## config.mk

```make
export PLATFORM = ihp-sg13g2
export DESIGN_NAME = demux_1x4_stream_sched
export DESIGN_NICKNAME = d
export VERILOG_FILES = /design/src/rtl/demux_1x4_stream_sched.sv
export SDC_FILE = /design/constraint.sdc
export NUM_CORES = 1
export LEC_CHECK = 0
export BUFFER_PORTS_ARGS = -buffer_cell sg13g2_buf_2
export CAP_MARGIN = 40
export CORE_MARGIN = 35
export CORE_UTILIZATION = 40
export CTS_CLUSTER_SIZE = 6
export DETAILED_ROUTE_END_ITERATION = 8
export GPL_TIMING_DRIVEN = 1
export HOLD_SLACK_MARGIN = 0.15
export PLACE_DENSITY = 0.78
export SKIP_CTS_REPAIR_TIMING = 1
export SYNTH_ARGS = -nofsm -noshare
export SYNTH_HDL_FRONTEND = slang
export SYNTH_SLANG_ARGS = --single-unit
```

## constraint.sdc

```tcl
create_clock -name clk -period 1 [get_ports clk]
set_input_delay 0 -clock clk [delete_from_list [all_inputs] [get_ports clk]]
set_output_delay 0 -clock clk [all_outputs]
set_load 0.005 [all_outputs]
```

## src/rtl/demux_1x4_stream_sched.sv

```systemverilog
// Purpose : packet scheduler/router; steers whole packets of a valid/ready
//           stream to one of four channels (addressed or round-robin).
// Latency : 1 cycle from input accept to out_valid.
// Backpr. : in_ready drops only while the one-deep output buffer holds a
//           beat that its selected channel does not take. Readiness of the
//           other channels is ignored, and round-robin never skips a channel.
//
// Ports:
//   clk, rst        - clock and synchronous active-high reset
//   mode            - 0 addressed (in_dest), 1 round-robin; taken on first beat
//   in_valid/ready  - input beat handshake; in_data, in_last, in_dest payload
//   out_valid[3:0]  - one-hot channel valid; out_ready[3:0] per-channel ready
//   out_data/last   - held beat, shared by all channels
//   busy            - packet open or output buffer full
//   stat_cnt[63:0]  - per-channel 16-bit fired-beat counters
//
// Optional: define DEMUX_SCHED_STATS_EN to build the saturating counters;
//           otherwise stat_cnt is tied to zero.
module demux_1x4_stream_sched #(
   parameter int WIDTH = 8
) (
   input  logic             clk,
   input  logic             rst,
   input  logic             mode,
   input  logic             in_valid,
   output logic             in_ready,
   input  logic [WIDTH-1:0] in_data,
   input  logic             in_last,
   input  logic [1:0]       in_dest,
   output logic [3:0]       out_valid,
   input  logic [3:0]       out_ready,
   output logic [WIDTH-1:0] out_data,
   output logic             out_last,
   output logic             busy,
   output logic [63:0]      stat_cnt
);

   typedef enum logic {IDLE, PKT} state_t;

   state_t     state_q, state_d;
   logic [1:0] rr_ptr;
   logic [1:0] lock_dest;
   logic       lock_rr;     // packet was started in round-robin mode
   logic [1:0] route;
   logic       pkt_rr;      // round-robin flag that applies to this beat
   logic       buf_full;
   logic       out_fire;
   logic       accept;

   assign buf_full = |out_valid;
   assign out_fire = |(out_valid & out_ready);
   assign in_ready = !buf_full || out_fire;
   assign accept   = in_valid && in_ready;
   assign busy     = (state_q == PKT) || buf_full;

   // Next state and route selection. Inside a packet the locked route and the
   // locked mode apply, so mid-packet changes of mode/in_dest are invisible.
   always_comb begin
      state_d = state_q;
      route   = lock_dest;
      pkt_rr  = lock_rr;
      if (state_q == IDLE) begin
         route  = mode ? rr_ptr : in_dest;
         pkt_rr = mode;
      end
      if (accept) begin
         case (state_q)
            IDLE:    if (!in_last) state_d = PKT;
            PKT:     if (in_last)  state_d = IDLE;
            default: state_d = IDLE;
         endcase
      end
   end

   always_ff @(posedge clk) begin
      if (rst) begin
         state_q   <= IDLE;
         rr_ptr    <= 2'd0;
         lock_dest <= 2'd0;
         lock_rr   <= 1'b0;
         out_valid <= 4'b0000;
         out_data  <= '0;
         out_last  <= 1'b0;
      end else begin
         state_q <= state_d;
         if (accept && state_q == IDLE) begin
            lock_dest <= route;
            lock_rr   <= mode;
         end
         if (accept && in_last && pkt_rr)
            rr_ptr <= rr_ptr + 2'd1;
         // A new beat overwrites a firing one in the same cycle: no bubble.
         if (accept) begin
            out_valid <= 4'b0001 << route;
            out_data  <= in_data;
            out_last  <= in_last;
         end else if (out_fire) begin
            out_valid <= 4'b0000;
         end
      end
   end

`ifdef DEMUX_SCHED_STATS_EN
   logic [15:0] cnt [4];

   always_ff @(posedge clk) begin
      if (rst) begin
         for (int n = 0; n < 4; n++) cnt[n] <= 16'd0;
      end else begin
         for (int n = 0; n < 4; n++)
            if (out_valid[n] && out_ready[n] && cnt[n] != 16'hFFFF)
               cnt[n] <= cnt[n] + 16'd1;
      end
   end

   assign stat_cnt = {cnt[3], cnt[2], cnt[1], cnt[0]};
`else
   assign stat_cnt = 64'd0;
`endif

endmodule

```

==> results.py, run 1 <==
metrics = {
    "run_status": {
        "status": "complete, but fails checks",
        "violations": "negative setup slack",
    },
    "die": {
        "dieArea_mm2": 0.0213,
        "die_w_um": 146,
        "ios": 98,
        "coreArea_mm2": 0.00545,
        "initial_core_util": 0.424,
        "n_tap_cell": 0,
        "chipHeight_um": 146,
        "num_rows": 19,
    },
    "cts": {
        "cts_root_buf": "buf_4",
        "path_clk_slew_ns": 0.04,
        "cts_sinks": 19,
        "cts_tree": "built",
        "clock_latency_ns": 0.19,
        "htree_levels": 2,
        "cts_max_path_buffers": 2,
        "cts_made_buffers": 5,
    },
    "placed_design": {
        "gp_congestion": 0.548,
        "hpwl_um": 6340,
        "dp.cells": 232,
        "io_buffers": 33,
    },
    "finish": {
        "antennaDiodeCount": 0,
        "syn2layout_area_growth_pct": 41.2,
        "n_fill_cell": 306,
        "fin_util": 0.599,
        "nets": 276,
        "drive_gt1_frac": 0.230,
        "final_cell_count_no_fill": 256,
    },
    "drt": {
        "vias_per_cell": 4.58,
        "first_iter_violations": 38,
        "drc": 0,
        "wl_per_cell_um": 30.3,
        "wirelength_um": 7770,
        "drtAntennaViolNets": 0,
        "vias": 1173,
        "dr.pass1.iters": 4,
    },
    "critical_path": {
        "arrival_ns": 1.09,
        "crit_path_end_kind": "flop",
        "critPathBufInv": 1,
        "crit_slowest_cell": "dfrbpq_2",
        "cp-start-kind": "flop",
        "path_depth": 5,
        "ff2ff_path_depth": 5,
        "slowest_delay_ns": 0.20,
        "critical_path.top_delay_family": "simple AND/OR/NAND/NOR gates",
        "required_ns": 1.07,
        "cp_cell_sequence": "or4_1 -> and3_2 -> inv_4 -> and4_1 -> mux2_1",
        "critPathMaxFanout": 6,
        "crit_type": "reg -> reg",
    },
    "sta": {
        "layout_setup_ws_ns": -0.0158,
        "holdWs_ns": 0.152,
        "rsz0062_at_grt": "true",
        "slew_viol_final": 0,
        "fmax_mhz": 984,
        "period_share": 1.02,
        "hold_viol_final": 0,
        "tightest_slew_ns": 0.189,
        "fin_skew_ns": 0.00498,
        "drv_fanout": 0,
        "setup_violations": 3,
        "relSlewSlack": 0.925,
        "fin_setup_tns_ns": -0.0234,
        "fin_crit_ns": 1.02,
    },
    "synthesis": {
        "synth_most_common_cell": "buf_1",
        "synth_top_area_frac": 0.403,
        "ys_types": 25,
        "ys_seq_elements": 19,
        "yosys-top-cells-area": "dfrbpq_1, buf_1, a21oi_1",
        "synthCells": 169,
        "netlist_area_mm2": 0.00231,
        "synthFlopType": "dfrbpq_1",
        "yosys.area.top_type": "dfrbpq_1",
        "syn_area_per_cell_um2": 13.7,
        "seq_area_frac_synth": 0.403,
        "synth_warnings": 1,
        "synthTopCellsByCount": "buf_1, dfrbpq_1, a21oi_1, o21ai_1, nand3_1",
    },
    "grt": {
        "grt_pass1_vias": 1150,
        "grt_max_degree": 9,
        "grtUsageTotal": 0.0434,
        "grt_pass1_wl_um": 9490,
        "antenna_found_initial": 0,
        "grt-ovfl-total": 0,
    },
    "hold_path": {
        "hold_path.class": "in -> reg",
        "hold_path_depth": 4,
    },
    "job": {
        "max_cap_viol_count": 0,
    },
    "pwr": {
        "p_leak_nw": 152,
        "cellPowerDensity_mw_per_mm2": 803,
        "vdd_drop_max_mv": 5.12,
    },
}
-- per-layer routing --
| layer | routed length (um) | vias up | GRT usage |
|---|---|---|---|
| Metal1 | - | 622 | - |
| Metal2 | 4670 | 531 | 0.112 |
| Metal3 | 3040 | 20 | 0.0665 |
| Metal4 | 65 | 0 | 0 |
| Metal5 | 0 | - | 0 |
-- state kept, by name (all words and copies together), names as in the netlist --
register and count:
state_q 1, lock_dest 2, out_data 8, rr_ptr 2, lock_rr 1, out_valid 4, out_last 1
-- path summary, 6_finish.rpt --
kind | startpoint | to | slack [ns]
max | out_valid[1] | rr_ptr[0] | -0.02
min | in_valid | rr_ptr[1] | 0.15
max reg2reg | out_valid[1] | rr_ptr[0] | -0.02
min reg2reg | out_data[6] | out_data[6] | 0.31
-- cell families after synthesis --
group / synth area share
buffers and inverters: 0.252
and+or+nand+nor: 0.150
AOI/OAI and AO/OA: 0.141
DFF: 0.403
muxes: 0.0471
other: 0.00628
-- final cells by class --
class / count / area (um2) / area share
flip-flops and latches: 19 / 936 / 0.287
multi-input cells: 75 / 869 / 0.267
repair buffers: 71 / 757 / 0.232
tie cells: 83 / 602 / 0.185
clock buffers: 5 / 72.6 / 0.0223
inverters: 2 / 18.1 / 0.00556
clock inverters: 1 / 5.44 / 0.00167
-- through the flow --
step	setup WS, ns	power, mW	instance area, um2
5_1_grt	-0.0646	2.75	3260
3_5_place_dp	-0.0339	1.93	2790
6_report	-0.0158	2.62	3260
4_1_cts	-0.0491	2.29	2870
3_3_place_gp	0.0151	1.92	2790
2_1_floorplan	0.0329	1.80	2900
-- layout by cell type (no fill, tap or decap), drive strengths merged --
cell type,synthesis,final
inv,2,3
and4,1,1
and2,1,1
tiehi,1,19
buf,71,65
or4,1,1
a22oi,2,2
tielo,1,64
nand3,10,10
nand2b,6,6
o21ai,14,14
dlygate4sd3,0,11
or3,1,1
nor3,4,4
nor2,2,2
nor2b,1,1
mux2,6,6
nor4,5,5
a21o,4,4
and3,1,1
nand4,1,1
a21oi,14,14
dfrbpq,19,19
nand3b,1,1
-- power breakdown --
part           switching (mW)  internal, mW
clock                   0.175         0.187
combinational           0.484         0.518
sequential             0.0605          1.19
-- worst register-to-register path: cells and delay by family, from the launching register on --
| kind | cells | stage delay (ns) |
|---|---|---|
| buf+inv | 1 | 0.06 |
| simple gates | 3 | 0.50 |
| mux | 1 | 0.16 |
| flops | 1 | 0.20 |
(Power assumes the default switching activity.)
==> run 2: changes to the inputs <==
--- a/config.mk
+++ b/config.mk
@@ -7,13 +7,17 @@
 export LEC_CHECK = 0
 export BUFFER_PORTS_ARGS = -buffer_cell sg13g2_buf_2
 export CAP_MARGIN = 40
+export CELL_PAD_IN_SITES_DETAIL_PLACEMENT = 0
+export CELL_PAD_IN_SITES_GLOBAL_PLACEMENT = 2
 export CORE_MARGIN = 35
-export CORE_UTILIZATION = 40
+export CORE_UTILIZATION = 21
+export CTS_CLUSTER_DIAMETER = 100
 export CTS_CLUSTER_SIZE = 6
 export DETAILED_ROUTE_END_ITERATION = 8
 export GPL_TIMING_DRIVEN = 1
 export HOLD_SLACK_MARGIN = 0.15
-export PLACE_DENSITY = 0.78
+export PLACE_DENSITY_LB_ADDON = 0.1
+export RECOVER_POWER = 100
 export SKIP_CTS_REPAIR_TIMING = 1
 export SYNTH_ARGS = -nofsm -noshare
 export SYNTH_HDL_FRONTEND = slang
==> run 2 against run 1 <==
The run still ends with negative setup slack unresolved. Sequential power about the same. Critical path depth is the same. Utilization fell by 30 points. Largest power group unchanged.
==> results.py, run 2 (synthesis results as in run 1) <==
metrics = {
    "run_status": {
        "status": "complete, but fails checks",
        "violations": "negative setup slack",
    },
    "placed_design": {
        "gp_congestion": 0.525,
        "io_buffers": 33,
        "placed_area_mm2": 0.00280,
        "hpwl_um": 6800,
        "pre_cts_ws_ns": -0.0406,
    },
    "finish": {
        "nets": 276,
        "largest_reg_flops": 8,
        "final_common_cell": "tielo",
        "top_register": "out_data",
        "drive_gt1_frac": 0.176,
        "syn2layout_area_growth_pct": 38.7,
        "largestRegisters": "out_data (8), out_valid (4)",
        "design_area_mm2": 0.00320,
        "most-common-layout-cells": "tielo, buf_1, buf_2",
        "multi_input_area_um2": 829,
        "n_fill_cell": 772,
        "seq_area_um2": 934,
        "antennaDiodeCount": 0,
    },
    "critical_path": {
        "crit_type": "reg -> reg",
        "crit_path_end_kind": "flop",
        "required_ns": 1.07,
        "cp_cell_sequence": "or4_1 -> and3_2 -> buf_2 -> nor4_2 -> a21o_1",
        "critical_path.top_delay_family": "simple AND/OR/NAND/NOR gates",
        "critPathMaxFanout": 6,
        "critPathBufInv": 1,
        "slowest_delay_ns": 0.20,
        "cp-start-kind": "flop",
        "arrival_ns": 1.09,
        "crit_slowest_cell": "or4_1",
    },
    "drt": {
        "vias_per_cell": 4.40,
        "first_iter_violations": 34,
        "wl_per_cell_um": 30.6,
        "vias": 1126,
        "drtAntennaViolNets": 0,
        "drc": 0,
        "dr.pass1.iters": 4,
        "wirelength_um": 7830,
    },
    "grt": {
        "grt_pass1_vias": 1201,
        "grt-ovfl-total": 0,
        "grtUsageTotal": 0.0325,
        "grt_max_degree": 9,
        "grt_pass1_wl_um": 10200,
        "antenna_found_initial": 0,
    },
    "die": {
        "num_rows": 27,
        "coreArea_mm2": 0.0107,
        "dieArea_mm2": 0.0306,
        "die_w_um": 175,
        "initial_core_util": 0.216,
        "n_tap_cell": 0,
        "ios": 98,
        "chipHeight_um": 175,
    },
    "sta": {
        "rsz0062_at_grt": "true",
        "setup_violations": 6,
        "tightest_slew_ns": 0.202,
        "fin_crit_ns": 1.02,
        "fmax_mhz": 979,
        "relSlewSlack": 0.919,
        "fin_skew_ns": 0.00423,
        "holdWs_ns": 0.161,
        "drv_fanout": 0,
        "slew_viol_final": 0,
        "layout_setup_ws_ns": -0.0211,
        "period_share": 1.02,
        "hold_viol_final": 0,
    },
    "pwr": {
        "cellPowerDensity_mw_per_mm2": 794,
        "p_leak_nw": 471,
        "vdd_drop_max_mv": 9.34,
    },
    "cts": {
        "htree_levels": 2,
        "cts_sinks": 19,
        "cts_max_path_buffers": 2,
        "cts_root_buf": "buf_4",
        "clock_latency_ns": 0.19,
        "path_clk_slew_ns": 0.04,
        "cts_tree": "built",
        "cts_made_buffers": 5,
    },
    "hold_path": {
        "hold_path.class": "in -> reg",
    },
    "job": {
        "max_cap_viol_count": 0,
    },
}
## run 2: changes by cell type in the layout (fill, tap and decap cells not counted), sizes merged
| cell | before | now |
|---|---|---|
| buf | 65 | 64 |
| dlygate4sd3 | 11 | 12 |
## run 2: final cells by class
class / instances / share of cell area
multi-input combinational: 75 / 0.259
timing repair buffer: 71 / 0.232
tie: 83 / 0.188
sequential: 19 / 0.292
clock buffer: 5 / 0.0227
clock inverter: 1 / 0.00170
inverter: 2 / 0.00566
## run 2: worst paths after layout
kind                     start      endpoint  slack [ns]  cells past startpoint
setup / recovery  out_valid[3]  out_valid[3]       -0.02                      5
hold / removal        in_valid     rr_ptr[0]        0.16                      3
setup reg to reg  out_valid[3]  out_valid[3]       -0.02                      5
hold reg to reg   lock_dest[0]  lock_dest[0]        0.31                      2
## run 2: worst reg2reg max path: cells and delay by family, from the launching register on
family | cells | stage delay [ns]
buf+inv | 1 | 0.11
simple gates | 3 | 0.50
flops | 1 | 0.19
compound gates | 1 | 0.10
## run 2: where the power goes
group / internal [mW] / switching (mW) / total (mW)
clock: 0.187 / 0.172 / 0.359
combinational: 0.485 / 0.452 / 0.938
sequential: 1.19 / 0.0546 / 1.25
total: 1.86 / 0.679 / 2.54
## run 2: per-stage QoR
step           utilization  TNS (ns)  power (mW)  instances
2_1_floorplan            -         0        1.80        250
3_3_place_gp         0.262    -0.123        1.98        233
3_5_place_dp         0.262    -0.224        1.98        233
4_1_cts              0.270    -0.393        2.35        239
5_1_grt              0.300    -0.859        2.70        256
6_report             0.300   -0.0738        2.54        256
## run 2: per-layer routing
| metal | GRT usage | up-vias | wire [um] |
|---|---|---|---|
| Metal1 | - | 619 | - |
| Metal2 | 0.0757 | 495 | 4200 |
| Metal3 | 0.0561 | 10 | 3610 |
| Metal4 | 0 | 2 | 13 |
| Metal5 | 0 | - | 4 |
==> run 3: changes to the inputs <==
--- a/config.mk
+++ b/config.mk
@@ -9,13 +9,11 @@
 export CAP_MARGIN = 40
 export CELL_PAD_IN_SITES_DETAIL_PLACEMENT = 0
 export CELL_PAD_IN_SITES_GLOBAL_PLACEMENT = 2
-export CORE_MARGIN = 35
 export CORE_UTILIZATION = 21
 export CTS_CLUSTER_DIAMETER = 100
 export CTS_CLUSTER_SIZE = 6
 export DETAILED_ROUTE_END_ITERATION = 8
 export GPL_TIMING_DRIVEN = 1
-export HOLD_SLACK_MARGIN = 0.15
 export PLACE_DENSITY_LB_ADDON = 0.1
 export RECOVER_POWER = 100
 export SKIP_CTS_REPAIR_TIMING = 1
==> run 3 against run 2 <==
The run ends with negative hold slack, negative setup slack unresolved. Highest routed layer is now Metal4. Routed wire length is 25% lower. Combinational power is 7.0% lower. Clock-buffer cell count stayed put.
==> results.py, run 3 (synthesis results as in run 1) <==
metrics = {
    "sta": {
        "setup_violations": 2,
        "layout_setup_ws_ns": -0.00405,
        "period_share": 1.00,
        "tightest_slew_ns": 0.196,
        "fin_crit_ns": 1.00,
        "drv_fanout": 0,
        "fin_setup_tns_ns": -0.00494,
        "rsz0062_at_grt": "true",
        "slew_viol_final": 0,
        "hold_viol_final": 2,
        "fin_skew_ns": 0.00248,
        "relSlewSlack": 0.922,
        "holdWs_ns": -0.00182,
        "fmax_mhz": 996,
    },
    "pwr": {
        "switching_power_mw": 0.648,
        "finalPower_mw": 2.48,
        "clkPwrFrac": 0.144,
        "vdd_drop_max_mv": 4.42,
        "seqPwrFrac": 0.505,
        "p_leak_nw": 478,
        "p_int_mw": 1.83,
        "switching_share": 0.261,
        "cellPowerDensity_mw_per_mm2": 812,
        "comb_power_share": 0.351,
    },
    "cts": {
        "htree_levels": 2,
        "cts_sinks": 19,
        "cts_max_path_buffers": 2,
        "clock_latency_ns": 0.18,
        "path_clk_slew_ns": 0.04,
        "cts_tree": "built",
        "cts_made_buffers": 5,
        "cts_root_buf": "buf_4",
    },
    "placed_design": {
        "io_buffers": 33,
        "pre_cts_ws_ns": -0.0371,
        "hpwl_um": 4940,
        "dp.cells": 231,
        "gp_congestion": 0.520,
        "placed_area_mm2": 0.00278,
    },
    "critical_path": {
        "arrival_ns": 1.07,
        "critPathMaxFanout": 6,
        "cp-start-kind": "flop",
        "crit_start": "out_valid[2]",
        "reg2reg_from": "out_valid[2]",
        "ff2ff_path_depth": 5,
        "required_ns": 1.07,
        "crit_path_end_kind": "flop",
        "crit_type": "reg -> reg",
    },
    "drt": {
        "drc": 0,
        "wl_metal2_um": 3250,
        "wl_per_cell_um": 23.8,
        "vias": 1077,
        "wirelength_um": 5850,
        "metal3_length_um": 2580,
        "vias_per_cell": 4.38,
        "metal4_length_um": 15,
        "drtAntennaViolNets": 0,
        "first_iter_violations": 42,
        "dr.pass1.iters": 4,
    },
    "finish": {
        "largest_reg_flops": 8,
        "design_area_mm2": 0.00306,
        "most-common-layout-cells": "tielo, buf_1, buf_2",
        "largestRegisters": "out_data (8), out_valid (4)",
        "final_cell_count_no_fill": 246,
        "final_common_cell": "tielo",
        "top_register": "out_data",
        "nets": 266,
        "antennaDiodeCount": 0,
        "syn2layout_area_growth_pct": 32.4,
        "n_fill_cell": 765,
        "drive_gt1_frac": 0.183,
        "fin_util": 0.288,
    },
    "run_status": {
        "status": "complete, but fails checks",
        "violations": "negative hold slack, negative setup slack",
    },
    "hold_path": {
        "min_from": "in_data[6]",
        "hold_path_depth": 3,
        "hold_path.class": "in -> reg",
    },
    "grt": {
        "antenna_found_initial": 0,
        "grt_pass1_wl_um": 8230,
        "grt-ovfl-total": 0,
        "grt_max_degree": 9,
        "grtUsageTotal": 0.0393,
        "grt_pass1_vias": 1087,
    },
    "job": {
        "max_cap_viol_count": 0,
    },
    "die": {
        "n_tap_cell": 0,
        "die_w_um": 140,
        "coreArea_mm2": 0.0106,
        "dieArea_mm2": 0.0196,
        "ios": 98,
        "num_rows": 27,
        "initial_core_util": 0.217,
        "chipHeight_um": 140,
    },
}
## run 3: cell types whose count changed in the layout (fill, tap and decap cells not counted)
| cell | previous run | this run |
|---|---|---|
| buf_1 | 29 | 26 |
| dlygate4sd3_1 | 12 | 5 |
| dfrbpq_1 | 17 | 15 |
| nor3_1 | 2 | 4 |
| nor3_2 | 2 | 0 |
| dfrbpq_2 | 2 | 4 |
## run 3: worst max-delay path, stage by stage (launching register included)
cell and delay, ns:
dfrbpq_2 0.19, or4_1 0.20, and3_2 0.13, buf_2 0.11, nor4_2 0.15, a21o_1 0.10
## run 3: final cells by class
cell class                      instances  area [um2]  share of cell area
Timing Repair Buffer                   61         606               0.198
Multi-Input combinational cell         75         815               0.266
Sequential cell                        19         938               0.307
Inverter                                2        18.1             0.00593
Clock buffer                            5        72.6              0.0237
Clock inverter                          1        5.44             0.00178
Tie cell                               83         602               0.197
## run 3: worst paths after layout
| path | endpoint | slack (ns) |
|---|---|---|
| worst min-delay path | out_data[6] | -0.002 |
| worst min register to register | lock_dest[1] | 0.31 |
| worst max-delay path | out_valid[2] | -0.004 |
| worst max register to register | out_valid[2] | -0.004 |
## run 3: power groups by stage
stage                     registers [mW]  logic (mW)  clock network (mW)
after floorplan                     1.25       0.553                   0
after global placement              1.26       0.687                   0
after detailed placement            1.26       0.685                   0
after CTS                           1.25       0.690               0.374
after global routing                1.27       0.974               0.410
final                               1.25       0.872               0.357
## run 3: routing by layer
| layer | GRT usage | share of wire |
|---|---|---|
| Metal5 | 0 | 0 |
| Metal4 | 0 | 0.0026 |
| Metal3 | 0.0624 | 0.44 |
| Metal2 | 0.0990 | 0.56 |
